===== src/rtl/mips_bus_arbiter.sv =====
// Round-robin arbiter sharing one Avalon-style memory bus between the fetch (i_)
// and load/store (d_) ports, with registered command issue, stall watchdog and sticky errors.
module mips_bus_arbiter #(
  parameter int ADDR_W         = 32,
  parameter int DATA_W         = 32,
  parameter int TIMEOUT_CYCLES = 256
) (
  input  logic                clk,
  input  logic                reset_n,
  input  logic                i_read,
  input  logic [ADDR_W-1:0]   i_address,
  output logic [DATA_W-1:0]   i_readdata,
  output logic                i_waitrequest,
  input  logic                d_read,
  input  logic                d_write,
  input  logic [ADDR_W-1:0]   d_address,
  input  logic [DATA_W-1:0]   d_writedata,
  input  logic [DATA_W/8-1:0] d_byteenable,
  output logic [DATA_W-1:0]   d_readdata,
  output logic                d_waitrequest,
  output logic [ADDR_W-1:0]   mem_address,
  output logic                mem_read,
  output logic                mem_write,
  output logic [DATA_W-1:0]   mem_writedata,
  output logic [DATA_W/8-1:0] mem_byteenable,
  input  logic [DATA_W-1:0]   mem_readdata,
  input  logic                mem_waitrequest,
  output logic                busy,
  output logic                timeout_err,
  output logic                protocol_err
);

  localparam int          BE_W    = DATA_W / 8;
  localparam logic [15:0] WD_LAST = 16'(TIMEOUT_CYCLES - 1);

  typedef enum logic [2:0] {
    IDLE,
    GNT_I,
    GNT_D,
    RSP_I,
    RSP_D
  } state_t;

  state_t      state;
  state_t      state_next;
  logic        last_grant_d;
  logic [15:0] wd_count;
  logic        d_req;
  logic        pick_i;
  logic        pick_d;
  logic        done;
  logic        expired;

  // Round robin: on a tie the port that did not win last time gets the bus.
  assign d_req   = d_read | d_write;
  assign pick_i  = i_read && (!d_req || last_grant_d);
  assign pick_d  = d_req && (!i_read || !last_grant_d);
  assign done    = !mem_waitrequest;
  assign expired = mem_waitrequest && (wd_count == WD_LAST);

  assign busy          = (state != IDLE);
  assign i_waitrequest = (state != RSP_I);
  assign d_waitrequest = (state != RSP_D);

  always_ff @(posedge clk or negedge reset_n) begin
    if (!reset_n) begin
      state <= IDLE;
    end else begin
      state <= state_next;
    end
  end

  always_comb begin
    state_next = state;
    case (state)
      IDLE: begin
        if (pick_i) begin
          state_next = GNT_I;
        end else if (pick_d) begin
          state_next = GNT_D;
        end
      end
      GNT_I: begin
        if (done || expired) begin
          state_next = RSP_I;
        end
      end
      GNT_D: begin
        if (done || expired) begin
          state_next = RSP_D;
        end
      end
      RSP_I:   state_next = IDLE;
      RSP_D:   state_next = IDLE;
      default: state_next = IDLE;
    endcase
  end

  always_ff @(posedge clk or negedge reset_n) begin
    if (!reset_n) begin
      mem_address    <= '0;
      mem_read       <= 1'b0;
      mem_write      <= 1'b0;
      mem_writedata  <= '0;
      mem_byteenable <= '0;
      i_readdata     <= '0;
      d_readdata     <= '0;
      last_grant_d   <= 1'b1;
      wd_count       <= '0;
      timeout_err    <= 1'b0;
      protocol_err   <= 1'b0;
    end else begin
      case (state)
        IDLE: begin
          wd_count <= '0;
          if (pick_i) begin
            mem_address    <= i_address;
            mem_read       <= 1'b1;
            mem_write      <= 1'b0;
            mem_byteenable <= {BE_W{1'b1}};
            last_grant_d   <= 1'b0;
          end else if (pick_d) begin
            // Writes win when a broken requester raises both strobes.
            mem_address    <= d_address;
            mem_read       <= !d_write;
            mem_write      <= d_write;
            mem_writedata  <= d_writedata;
            mem_byteenable <= d_byteenable;
            last_grant_d   <= 1'b1;
            if (d_read && d_write) begin
              protocol_err <= 1'b1;
            end
          end
        end
        GNT_I, GNT_D: begin
          if (done) begin
            mem_read  <= 1'b0;
            mem_write <= 1'b0;
            if (mem_read) begin
              if (state == GNT_I) begin
                i_readdata <= mem_readdata;
              end else begin
                d_readdata <= mem_readdata;
              end
            end
          end else if (expired) begin
            mem_read    <= 1'b0;
            mem_write   <= 1'b0;
            timeout_err <= 1'b1;
            if (state == GNT_I) begin
              i_readdata <= '0;
            end else begin
              d_readdata <= '0;
            end
          end else begin
            wd_count <= wd_count + 16'd1;
          end
        end
        default: begin
        end
      endcase
    end
  end

endmodule


===== config.mk =====
export PLATFORM = asap7
export DESIGN_NAME = mips_bus_arbiter
export DESIGN_NICKNAME = d
export VERILOG_FILES = /design/src/rtl/mips_bus_arbiter.sv
export SDC_FILE = /design/constraint.sdc
export NUM_CORES = 1
export LEC_CHECK = 0
export BUFFER_PORTS_ARGS = -buffer_cell BUFx2_ASAP7_75t_R
export CAP_MARGIN = 20
export CORE_ASPECT_RATIO = 0.8
export CORE_MARGIN = 1
export CORE_UTILIZATION = 52
export CORNER = TC
export DETAILED_ROUTE_END_ITERATION = 16
export HOLD_SLACK_MARGIN = 15.0
export PLACE_DENSITY = 0.82
export SYNTH_ARGS = -nofsm -noshare
export SYNTH_HDL_FRONTEND = slang
export SYNTH_SLANG_ARGS = --single-unit

===== constraint.sdc =====
# times in ps, capacitances in fF
create_clock -name clk -period 410 [get_ports clk]
set_input_delay 20.5 -clock clk [delete_from_list [all_inputs] [get_ports clk]]
set_output_delay 20.5 -clock clk [all_outputs]
set_load 3 [all_outputs]

==> Word-level counts from Yosys, hierarchy flattened <==
Cells that the tools add are included.
{ "totals": {"reg_bits": 156, "output_inout_bits": 139, "word_cells": 87, "inputBits": 138} }
{ "classes": {"add_sub_neg": 1, "n_eq_ne": 12, "reduce_logical": 27, "n_bitwise": 3, "n_mux": 32} }
{ "ops": {"columns": ["op", "n"], "rows": [
  ["$mux W32", 12],
  ["$mux W16", 2],
  ["$pmux W16 S2", 1],
  ["$add A16 B1 Y16 const B", 1],
  ["$eq A16 B8 Y1 const B", 1],
  ["$reduce_and A3 Y1", 5],
  ["$mux W3", 4],
  ["$reduce_and A4 Y1", 3],
  ["$ne A3 B3 Y1 const B", 3],
  ["$pmux W3 S3", 1],
  ["$mux W1", 8],
  ["$mux W4", 2],
  ["$ne A2 B2 Y1 const B", 4],
  ["$reduce_bool A2 Y1", 3],
  ["$logic_not A1 Y1", 5],
  ["$logic_and A1 B1 Y1", 4],
  ["$pmux W1 S2", 2],
  ["$eq A3 B1 Y1 const B", 1],
  ["$eq A3 B2 Y1 const B", 1],
  ["$logic_not A3 Y1", 1],
  ["$logic_or A1 B1 Y1", 3],
  ["$ne A3 B2 Y1 const B", 1],
  ["$reduce_bool A3 Y1", 1],
  ["$ne A2 B1 Y1 const B", 1],
  ["other kinds (4)", 5]
]} }

==> Depth between registers and ports, before layout <==
Gate-level depths: netlist (run 1).
{ "depth": {"depth_word": 6, "depth_mapped": 8, "mapped_depth_nobuf": 5} }

==> Worst setup path after synthesis (run 1) <==
No wires, ideal clock.
{ "synth_timing": {"kind": "flip-flop to flip-flop", "from": "reg wd_count[12]", "to": "reg wd_count[9]", "path_buffers": 2, "t_required_ps": 382.7, "stages_incl_launch_ff": 8, "slack_ps": 112.0, "synth_period_minus_slack_ps": 298.0, "setup_ps": 27.3, "arrival_time_ps": 270.7, "path_cell_list": "DFFASRHQNx1 -> AND4x1 -> AND5x1 -> AO21x1 -> BUFx6f -> BUFx6f -> AOI221x1 -> AOI21x1"} }
{ "synth_between": {"elab_chain_cells": 4} }
{ "synth_lines": {"columns": ["element", "line_no", "text"], "rows": [
  ["start, declared", "47", "logic [15:0] wd_count;"],
  ["start signal, assigned", "156", "wd_count <= wd_count + 16'd1;"],
  ["$eq A16 B8 Y1", "59", "assign expired = mem_waitrequest && (wd_count == WD_LAST);"],
  ["$logic_and A1 B1 Y1", "59", null],
  ["$ne A2 B2 Y1 (no line)", null, null],
  ["$reduce_and A3 Y1 (no line)", null, null]
]} }
Every way passes these cells.
A chain may end at the register's enable or synchronous reset.

==> Final worst setup path (run 1) <==
{ "layout_timing": {"from": "reg state[2]", "to": "out busy"} }
{ "layout_between": {"elab_chain_cells": 1} }
{ "layout_lines": {"columns": ["element", "line_no", "text"], "rows": [
  ["start, declared", "44", "state_t state;"],
  ["start signal, assigned", "69", "state <= state_next;"],
  ["$reduce_bool A3 Y1", "61", "assign busy = (state != IDLE);"],
  ["end, declared", "28", "output logic busy,"]
]} }
Every way passes these cells.

==> results of run 1 <==
[worst min-delay path, delay by kind of cell]
| family | cells | cell delay (ps) |
|---|---|---|
| and+or+nand+nor | 2 | 36 |
| buffers and inverters | 3 | 63 |
[placed cells by master, fill, tap and decap left out, types with 2 or more instances in the layout]
| cell type | count |
|---|---|
| CKINVDCx6p67 | 3 |
| NOR2x1 | 38 |
| AND4x1 | 4 |
| AND2x2 | 3 |
| OA211x2 | 35 |
| AND3x1 | 9 |
| OR2x2 | 5 |
| BUFx2 | 787 |
| BUFx10 | 16 |
| BUFx6f | 6 |
| BUFx4 | 2 |
| NAND2x1 | 38 |
| AO31x2 | 2 |
| TIEHIx1 | 156 |
| BUFx3 | 6 |
| DFFASRHQNx1 | 156 |
| AO32x1 | 71 |
| OAI21x1 | 11 |
| INVx4 | 2 |
| OR4x1 | 4 |
| OA21x2 | 7 |
| AOI21x1 | 35 |
| CKINVDCx5p33 | 4 |
| INVx1 | 186 |
| OR3x1 | 9 |
| AO21x2 | 2 |
| AOI22x1 | 4 |
| AO21x1 | 41 |
| INVx3 | 2 |
[flip-flops by register name, summed over array words and instances (netlist names)]
signal	count
mem_read	1
wd_count	16
i_readdata	32
last_grant_d	1
mem_address	32
mem_write	1
mem_writedata	32
d_readdata	32
state	3
timeout_err	1
protocol_err	1
mem_byteenable	4
[final cells by class]
cell class / instances / area share (%)
clock buffers: 17 / 1.91
clock inverters: 14 / 1.71
inverters: 186 / 4.61
multi-input cells: 328 / 19.5
flip-flops and latches: 156 / 33.5
well taps: 92 / 1.52
tie cells: 156 / 3.86
repair buffers: 801 / 33.4
[layer usage]
layer	share of wire, %	global-route usage, %
M7	0.073	0
M6	0.024	0
M5	6.0	4.61
M4	17	6.19
M3	52	28.2
M2	25	28.9
[report_power, final]
group | internal [mW] | leakage, nW | switching, mW
Clock | 0.194 | 6.97 | 0.211
Combinational | 0.678 | 90.0 | 0.797
Sequential | 0.707 | 26.6 | 0.135
Total | 1.58 | 124 | 1.14
[path summary, 6_finish.rpt]
path	from	slack [ps]	endpoint	cells past startpoint
worst max-delay path	state[2]	22	busy	3
worst min-delay path	mem_waitrequest	20	timeout_err	5
worst max register to register	wd_count[12]	24	i_readdata[13]	6
worst min register to register	d_readdata[29]	70	d_readdata[29]	2
max in group asynchronous	reset_n	296	mem_address[17]	7
min in group asynchronous	reset_n	24	mem_writedata[12]	6
[cells by family (layout without fill, tap and decap cells)]
| logic type | Yosys count | after routing | synth area share (%) |
|---|---|---|---|
| DFF | 156 | 156 | 55.9 |
| and+or+nand+nor | 116 | 116 | 9.91 |
| buffers and inverters | 234 | 1018 | 11.5 |
| xor gates and xnor gates | 1 | 1 | 0.152 |
| AOI/OAI and AO/OA | 211 | 211 | 22.5 |
| other | 1 | 156 | 0.0414 |
==> results_dict.tcl, run 1 <==
set metrics [dict create \
    wl_per_cell_um 2.35 \
    gp_congestion 0.556 \
    maxSlewViolCount 0 \
    regArea_um2 59.1 \
    fin_crit_ps 388 \
    worst-setup-path-type "reg2out" \
    ys.warnings.count 1 \
    cts_tree "done" \
    synth_area_leader_cell "DFFASRHQNx1" \
    drc_errors 0 \
    htreeDepth 4 \
    synth_common_cells "INVx1 (186), DFFASRHQNx1 (156), AO32x1 (71), AO21x1 (42)" \
    die-area_um2 265 \
    netlist.area_leader.share_pct 55.9 \
    worst_pin_slew_ps 213 \
    cp_cell_sequence "AND3x1 -> INVx1 -> BUFx2" \
    seq_area_frac_synth_pct 55.9 \
    cts_setup_buffers 0 \
    ir_drop_v 0.00773 \
    multiInputGateArea_um2 34.5 \
    dpl.cell_count 1206 \
    max_freq_ghz 2.58 \
    path_max_fanout 17 \
    final_area_um2 177 \
    p_per_area_mw_per_mm2 15400 \
    synth_area_um2 106 \
    clkTransAtPathRegs_ps 17 \
    diodes 0 \
    place_ws_ps 60.0 \
    finalHoldViolations 0 \
    clockBufferDepth 2 \
    synthArstFlopShare_pct 100 \
    required_ps 390 \
    synth_cells 719 \
    cpMaxStageDelayCell "DFFASRHQNx1" \
    num_vias 12000 \
    p_total_mw 2.72 \
    synth_seq_cells 156 \
    core_um2 197 \
    cpLargestDelayFamily "buffers and inverters" \
    post-dp-hpwl_um 1810 \
    end_kind "output pin" \
    cp_num_buf_inv 2 \
    dr_wl_m4_um 708 \
    cts_resized 0 \
    fin_hold_ws_ps 20.3 \
    maxCapViolCount 0 \
    critPathLaunchType "flop" \
    grt_pass1_wl_um 4660 \
    rsz0062_at_grt "false" \
    drive_gt1_share_pct 53.7 \
    min_path_type "in2reg" \
    crit_arrival_ps 368 \
    relSlewSlack_pct 33.3 \
    grt_remaining_overflow 0 \
    viasPerCell 6.84 \
    wl_m3_um 2120 \
    finalSetupViolCount 0 \
    area_growth_pct 67.0 \
    grt_max_degree 65 \
    m2_length_um 1030 \
    fill_cells 534 \
    port_buffers 276 \
    clkSinkCount 156 \
    rows 46 \
    finalNetCount 1784 \
    synthMostInstantiatedCell "INVx1" \
    die_w_um 17.9 \
    grt_usage_pct 13.8 \
    ant_nets 0 \
    final_core_util_pct 89.6 \
    max_stage_delay_ps 105 \
    start_util_pct 53.6 \
    dpl_cell_area_um2 133 \
    p_leak_nw 124 \
    clk_latency_ps 87 \
    period_share_pct 94.7 \
    final_cells 1750 \
    grt_pass1_vias 9327 \
    drt_iter0_markers 351 \
    outcome "finished, final reports clean" \
    root_buffer "BUFx4" \
    synth.avg_cell_area_um2 0.147 \
    die_h_um 14.8 \
    synthFlopType "DFFASRHQNx1" \
    tns_ps 0 \
    ctsHoldBuffers 248 \
    pin_count 277 \
    drt_pass1_iterations 4 \
    wirelength_um 4110 \
    fin_ws_ps 21.7 \
    cts_buffers 17 \
    synthTopCellsByArea "DFFASRHQNx1 (56%), AO32x1 (7.8%), INVx1 (7.7%)" \
    skew_ps 6.72 \
    synth.distinct_cells 34 \
]
(Power assumes the default switching activity.)
==> run 2: changes to the inputs <==
--- a/config.mk
+++ b/config.mk
@@ -9,11 +9,11 @@
 export CAP_MARGIN = 20
 export CORE_ASPECT_RATIO = 0.8
 export CORE_MARGIN = 1
-export CORE_UTILIZATION = 52
+export CORE_UTILIZATION = 30
 export CORNER = TC
 export DETAILED_ROUTE_END_ITERATION = 16
 export HOLD_SLACK_MARGIN = 15.0
-export PLACE_DENSITY = 0.82
+export PLACE_DENSITY = 0.53
 export SYNTH_ARGS = -nofsm -noshare
 export SYNTH_HDL_FRONTEND = slang
 export SYNTH_SLANG_ARGS = --single-unit
==> results_dict.tcl, run 2 (same netlist as run 1, synthesis figures left out) <==
set metrics [dict create \
    pin_count 277 \
    outcome "finished, final reports clean" \
    combPwrFrac_pct 53.4 \
    clkSinkCount 156 \
    die_w_um 23.0 \
    drt_pass1_iterations 4 \
    p_per_area_mw_per_mm2 15100 \
    ir_drop_v 0.00663 \
    die-area_um2 432 \
    cts_buffers 17 \
    drt_iter0_markers 290 \
    grt_pass1_wl_um 4490 \
    place_ws_ps 79.5 \
    p_sw_mw 1.04 \
    grt_remaining_overflow 0 \
    p_sw_share_pct 39.2 \
    grt_usage_pct 8.08 \
    num_vias 10700 \
    finalHoldViolations 0 \
    htreeDepth 4 \
    wl_per_cell_um 1.78 \
    final_area_um2 177 \
    cts_tree "done" \
    viasPerCell 6.02 \
    area_growth_pct 67.0 \
    dpl_cell_area_um2 134 \
    required_ps 489 \
    finalSetupViolCount 0 \
    p_int_mw 1.62 \
    final_core_util_pct 51.2 \
    path_max_fanout 69 \
    drc_errors 0 \
    port_buffers 276 \
    clk_latency_ps 86 \
    layout_common_cells "BUFx2 (789), INVx1 (186), DFFASRHQNx1 (156), TIEHIx1 (156), AO32x1 (71)" \
    worst_pin_slew_ps 230 \
    p_total_mw 2.66 \
    diodes 0 \
    period_share_pct 88.7 \
    max_freq_ghz 2.75 \
    die_h_um 18.8 \
    skew_ps 5.83 \
    end_kind "flop" \
    maxCapViolCount 0 \
    fin_ws_ps 46.4 \
    grt_max_degree 70 \
    relSlewSlack_pct 28.3 \
    clockBufferDepth 2 \
    min_path_type "in2reg" \
    maxSlewViolCount 0 \
    clkTransAtPathRegs_ps 18 \
    crit_arrival_ps 442 \
    worst-setup-path-type "reg2reg" \
    rsz0062_at_grt "false" \
    gp_congestion 0.551 \
    clockPowerShare_pct 15.7 \
    wirelength_um 3180 \
    tns_ps 0 \
    p_leak_nw 124 \
    fin_crit_ps 364 \
    grt_pass1_vias 8831 \
    start_util_pct 30.7 \
    ant_nets 0 \
    critPathLaunchType "flop" \
    post-dp-hpwl_um 1950 \
    rows 61 \
    layout_commonest_cell "BUFx2" \
    cts_setup_buffers 0 \
    finalNetCount 1787 \
    core_um2 345 \
    drive_gt1_share_pct 53.8 \
    root_buffer "BUFx4" \
    power.share.sequential_pct 30.9 \
]
[run 2: cell count changes in the layout (fill, tap and decap cells not counted)]
cell          delta
INVx5            +2
CKINVDCx5p33     -3
BUFx2            +2
BUFx10           +4
INVx6            +1
BUFx8            +1
INVx8            -1
BUFx3            +4
CKINVDCx6p67     -3
INVx3            -2
INVx4            +1
BUFx6f           -3
[run 2: area by class of cell]
type                            instances  area, µm²
Multi-Input combinational cell        328       34.5
Tap cell                              122       3.56
Tie cell                              156       6.82
Inverter                              186       8.14
Clock buffer                           22       4.33
Sequential cell                       156       59.1
Fill cell                            1705        168
Clock inverter                          9       1.12
Timing Repair Buffer                  804       59.1
[run 2: stage by stage]
step / std cells / hold WS [ps]
6_report: 1783 / 20.2
5_1_grt: 1783 / 16.5
4_1_cts: 1525 / -44.0
3_5_place_dp: 1238 / 45.1
3_3_place_gp: 1238 / 44.5
2_1_floorplan: 874 / -6.17
[run 2: timing repair]
action                    4_1_cts  5_1_grt
hold buffers                  256      258
resized for setup               0        0
hold endpoints to repair      187      134
[run 2: final timing paths]
path	start	cells after the start	end	slack, ps
setup / recovery	state[0]	6	mem_writedata[23]	46
setup reg to reg	state[0]	6	mem_writedata[23]	46
max in group asynchronous	reset_n	5	last_grant_d	261
min in group asynchronous	reset_n	6	mem_writedata[17]	31
hold / removal	mem_waitrequest	5	timeout_err	20
hold reg to reg	i_readdata[30]	2	i_readdata[30]	68
[run 2: power by group through the flow]
stage / Clock [mW] / Sequential [mW] / Combinational, mW
finish: 0.418 / 0.821 / 1.42
global route: 0.439 / 0.832 / 1.49
CTS: 0.426 / 0.820 / 1.27
detailed placement: 0 / 0.829 / 1.12
global placement: 0 / 0.828 / 1.12
floorplan: 0 / 0.817 / 0.814
[run 2: worst max-delay path, stage by stage, from the launching register on]
cell	delay (ps)
DFFASRHQNx1	85
AND3x1	57
AND3x1	38
BUFx6f	29
NOR2x1	30
AO21x1	28
BUFx2	20
[run 2: routing by layer]
layer,share of wire [%],global-route usage (%),routed length [µm],vias up
M1,-,-,-,4077
M2,38,18.6,1200,5789
M3,46,14.5,1450,721
M4,12,4.51,382,148
M5,4.4,2.46,140,0
M6,0,0,0,0
M7,0,0,0,-
==> run 3: changes to the inputs <==
--- a/config.mk
+++ b/config.mk
@@ -5,6 +5,7 @@
 export SDC_FILE = /design/constraint.sdc
 export NUM_CORES = 1
 export LEC_CHECK = 0
+export ABC_AREA = 1
 export BUFFER_PORTS_ARGS = -buffer_cell BUFx2_ASAP7_75t_R
 export CAP_MARGIN = 20
 export CORE_ASPECT_RATIO = 0.8
@@ -13,7 +14,7 @@
 export CORNER = TC
 export DETAILED_ROUTE_END_ITERATION = 16
 export HOLD_SLACK_MARGIN = 15.0
-export PLACE_DENSITY = 0.53
+export PLACE_DENSITY = 0.52
 export SYNTH_ARGS = -nofsm -noshare
 export SYNTH_HDL_FRONTEND = slang
 export SYNTH_SLANG_ARGS = --single-unit
==> constraint.sdc (replaced) <==
# times in ps, capacitances in fF
create_clock -name clk -period 389 [get_ports clk]
set_input_delay 19.45 -clock clk [delete_from_list [all_inputs] [get_ports clk]]
set_output_delay 19.45 -clock clk [all_outputs]
set_load 3 [all_outputs]
==> results_dict.tcl, run 3 <==
set metrics [dict create \
    finalNetCount 1932 \
    maxSlewViolCount 0 \
    period_share_pct 89.9 \
    path_max_fanout 11 \
    ant_nets 0 \
    drc_errors 0 \
    area_growth_pct 52.8 \
    cpMaxStageDelayCell "DFFASRHQNx1" \
    gp_congestion 0.567 \
    grtUsagem4_pct 3.14 \
    final_core_util_pct 46.3 \
    ys.warnings.count 1 \
    synth.distinct_cells 29 \
    grt_use_m2_pct 17.6 \
    synthMostInstantiatedCell "INVx1" \
    die_w_um 25.1 \
    path_common_cell "NAND2x2" \
    diodes 0 \
    htreeDepth 4 \
    synthTopCellsByArea "DFFASRHQNx1 (46%), OAI21x1 (7.2%), INVx1 (6.7%)" \
    clkTransAtPathRegs_ps 15 \
    grt_pass1_vias 10500 \
    cts_setup_buffers 0 \
    synth.avg_cell_area_um2 0.138 \
    grt_max_degree 76 \
    crit_arrival_ps 407 \
    wl_per_cell_um 1.85 \
    layout_common_cells "BUFx2 (720), INVx1 (195), DFFASRHQNx1 (156), TIEHIx1 (156), NOR2x1 (89)" \
    clockBufferDepth 2 \
    synth_cells 934 \
    cp_num_buf_inv 0 \
    end_kind "flop" \
    viasPerCell 6.01 \
    maxCapViolCount 0 \
    layout_commonest_cell "BUFx2" \
    pin_count 277 \
    required_ps 446 \
    grt_remaining_overflow 0 \
    synthArstFlopShare_pct 100 \
    die_h_um 20.5 \
    rows 68 \
    place_ws_ps 43.2 \
    outcome "finished, final reports clean" \
    critPathLaunchType "flop" \
    worst-setup-path-type "reg2reg" \
    drive_gt1_share_pct 47.5 \
    dr_wl_m4_um 299 \
    gr-max-usage-layer "M2" \
    relSlewSlack_pct 45.0 \
    cts_buffers 17 \
    synth_seq_cells 156 \
    synthFlopType "DFFASRHQNx1" \
    clkSinkCount 156 \
    seq_area_frac_synth_pct 46.0 \
    clk_latency_ps 83 \
    use_m3_pct 16.1 \
    post-dp-hpwl_um 2360 \
    grt_pass1_wl_um 5330 \
    root_buffer "BUFx8" \
    netlist.area_leader.share_pct 46.0 \
    p_per_area_mw_per_mm2 15000 \
    wl_m3_um 1730 \
    dpl_cell_area_um2 156 \
    cts_tree "done" \
    core_um2 424 \
    start_util_pct 30.3 \
    max_stage_delay_ps 71 \
    grt_usage_pct 8.16 \
    cp_cell_sequence "NOR2x2 -> NAND2x2 -> NOR2x2 -> NAND2x2 -> NAND2x2 -> NAND2x2 -> NAND2x1 -> NAND2x1" \
    synth_common_cells "INVx1 (196), DFFASRHQNx1 (156), NOR2x1 (89), OAI21x1 (79), NAND2x1 (78)" \
    tns_ps 0 \
    rsz0062_at_grt "false" \
    port_buffers 276 \
    max_freq_ghz 2.86 \
    worst_pin_slew_ps 176 \
    finalSetupViolCount 0 \
    m2_length_um 1320 \
    skew_ps 7.99 \
    cpLargestDelayFamily "simple AND/OR/NAND/NOR gates" \
    p_leak_nw 140 \
    num_vias 11700 \
    fin_ws_ps 39.2 \
    ir_drop_v 0.00394 \
    drt_iter0_markers 220 \
    drt_pass1_iterations 4 \
    synth_area_um2 128 \
    wirelength_um 3600 \
    fin_crit_ps 350 \
    final_area_um2 196 \
    min_path_type "in2reg" \
    synth_area_leader_cell "DFFASRHQNx1" \
    finalHoldViolations 0 \
    die-area_um2 516 \
]
==> run 3: cell count changes in the layout (fill, tap and decap cells not counted), sizes merged, moves of 23 or more <==
cell and delta:
AO21 +26, AO22 +32, AO32 -71, AOI21 -23, BUF -65, NAND2 +61, NAND3 +36, NOR2 +57
OA21 +30, OA211 -35, OAI21 +68, OR4 +28
==> run 3: layout make-up <==
type | instances | area [µm²]
fillers | 2144 | 228
well taps | 136 | 3.97
flip-flops and latches | 156 | 59.1
multi-input cells | 520 | 55.3
clock inverters | 13 | 1.72
inverters | 201 | 8.89
clock buffers | 19 | 5.69
repair buffers | 742 | 54.8
tie cells | 156 | 6.82
==> run 3: path summary, 6_finish.rpt <==
kind                                       from             to  slack, ps  depth (start not counted)
max in group asynchronous               reset_n   last_grant_d        253                          5
worst max-delay path                wd_count[0]    wd_count[1]         39                          8
min in group asynchronous               reset_n       mem_read         21                          5
worst max register to register      wd_count[0]    wd_count[1]         39                          8
worst min register to register     protocol_err   protocol_err         55                          1
worst min-delay path            mem_readdata[3]  d_readdata[3]         17                          7
==> run 3: cell families after synthesis <==
logic type | share of synthesized area [%]
AND/OR/NAND/NOR | 23.1
other | 0.0340
AO/OA/AOI/OAI | 19.7
flip-flops | 46.0
buffers and inverters | 10.9
XOR/XNOR | 0.250
==> run 3: timing repair <==
action	CTS	global route
hold buffers	301	144
endpoints found under the setup margin	0	0
endpoints found under the hold margin	176	85
resized for setup	0	0
==> run 3: worst reg2reg max path, delay by kind of cell, from the launching register on <==
family	cells	stage delay, ps
AND/OR/NAND/NOR	8	256
flip-flops	1	71
==> run 3: metrics by stage <==
stage	std cells	power [mW]	hold slack, ps
floorplan	1089	1.81	-7.22
global placement	1466	2.15	42.7
detailed placement	1466	2.15	42.6
CTS	1799	2.91	-25.8
global route	1943	3.05	15.3
finish	1943	2.94	16.7
==> run 3: where the power goes <==
group | switching (mW) | total (mW) | internal (mW)
clock | 0.237 | 0.566 | 0.329
sequential | 0.109 | 0.818 | 0.708
combinational | 0.875 | 1.55 | 0.677
total | 1.22 | 2.94 | 1.71
==> run 3: metal layers <==
metal	up-vias	share of wire [%]
M1	4501	-
M2	6272	37
M3	679	48
M4	226	8.3
M5	4	6.6
M6	4	0
M7	-	0.22
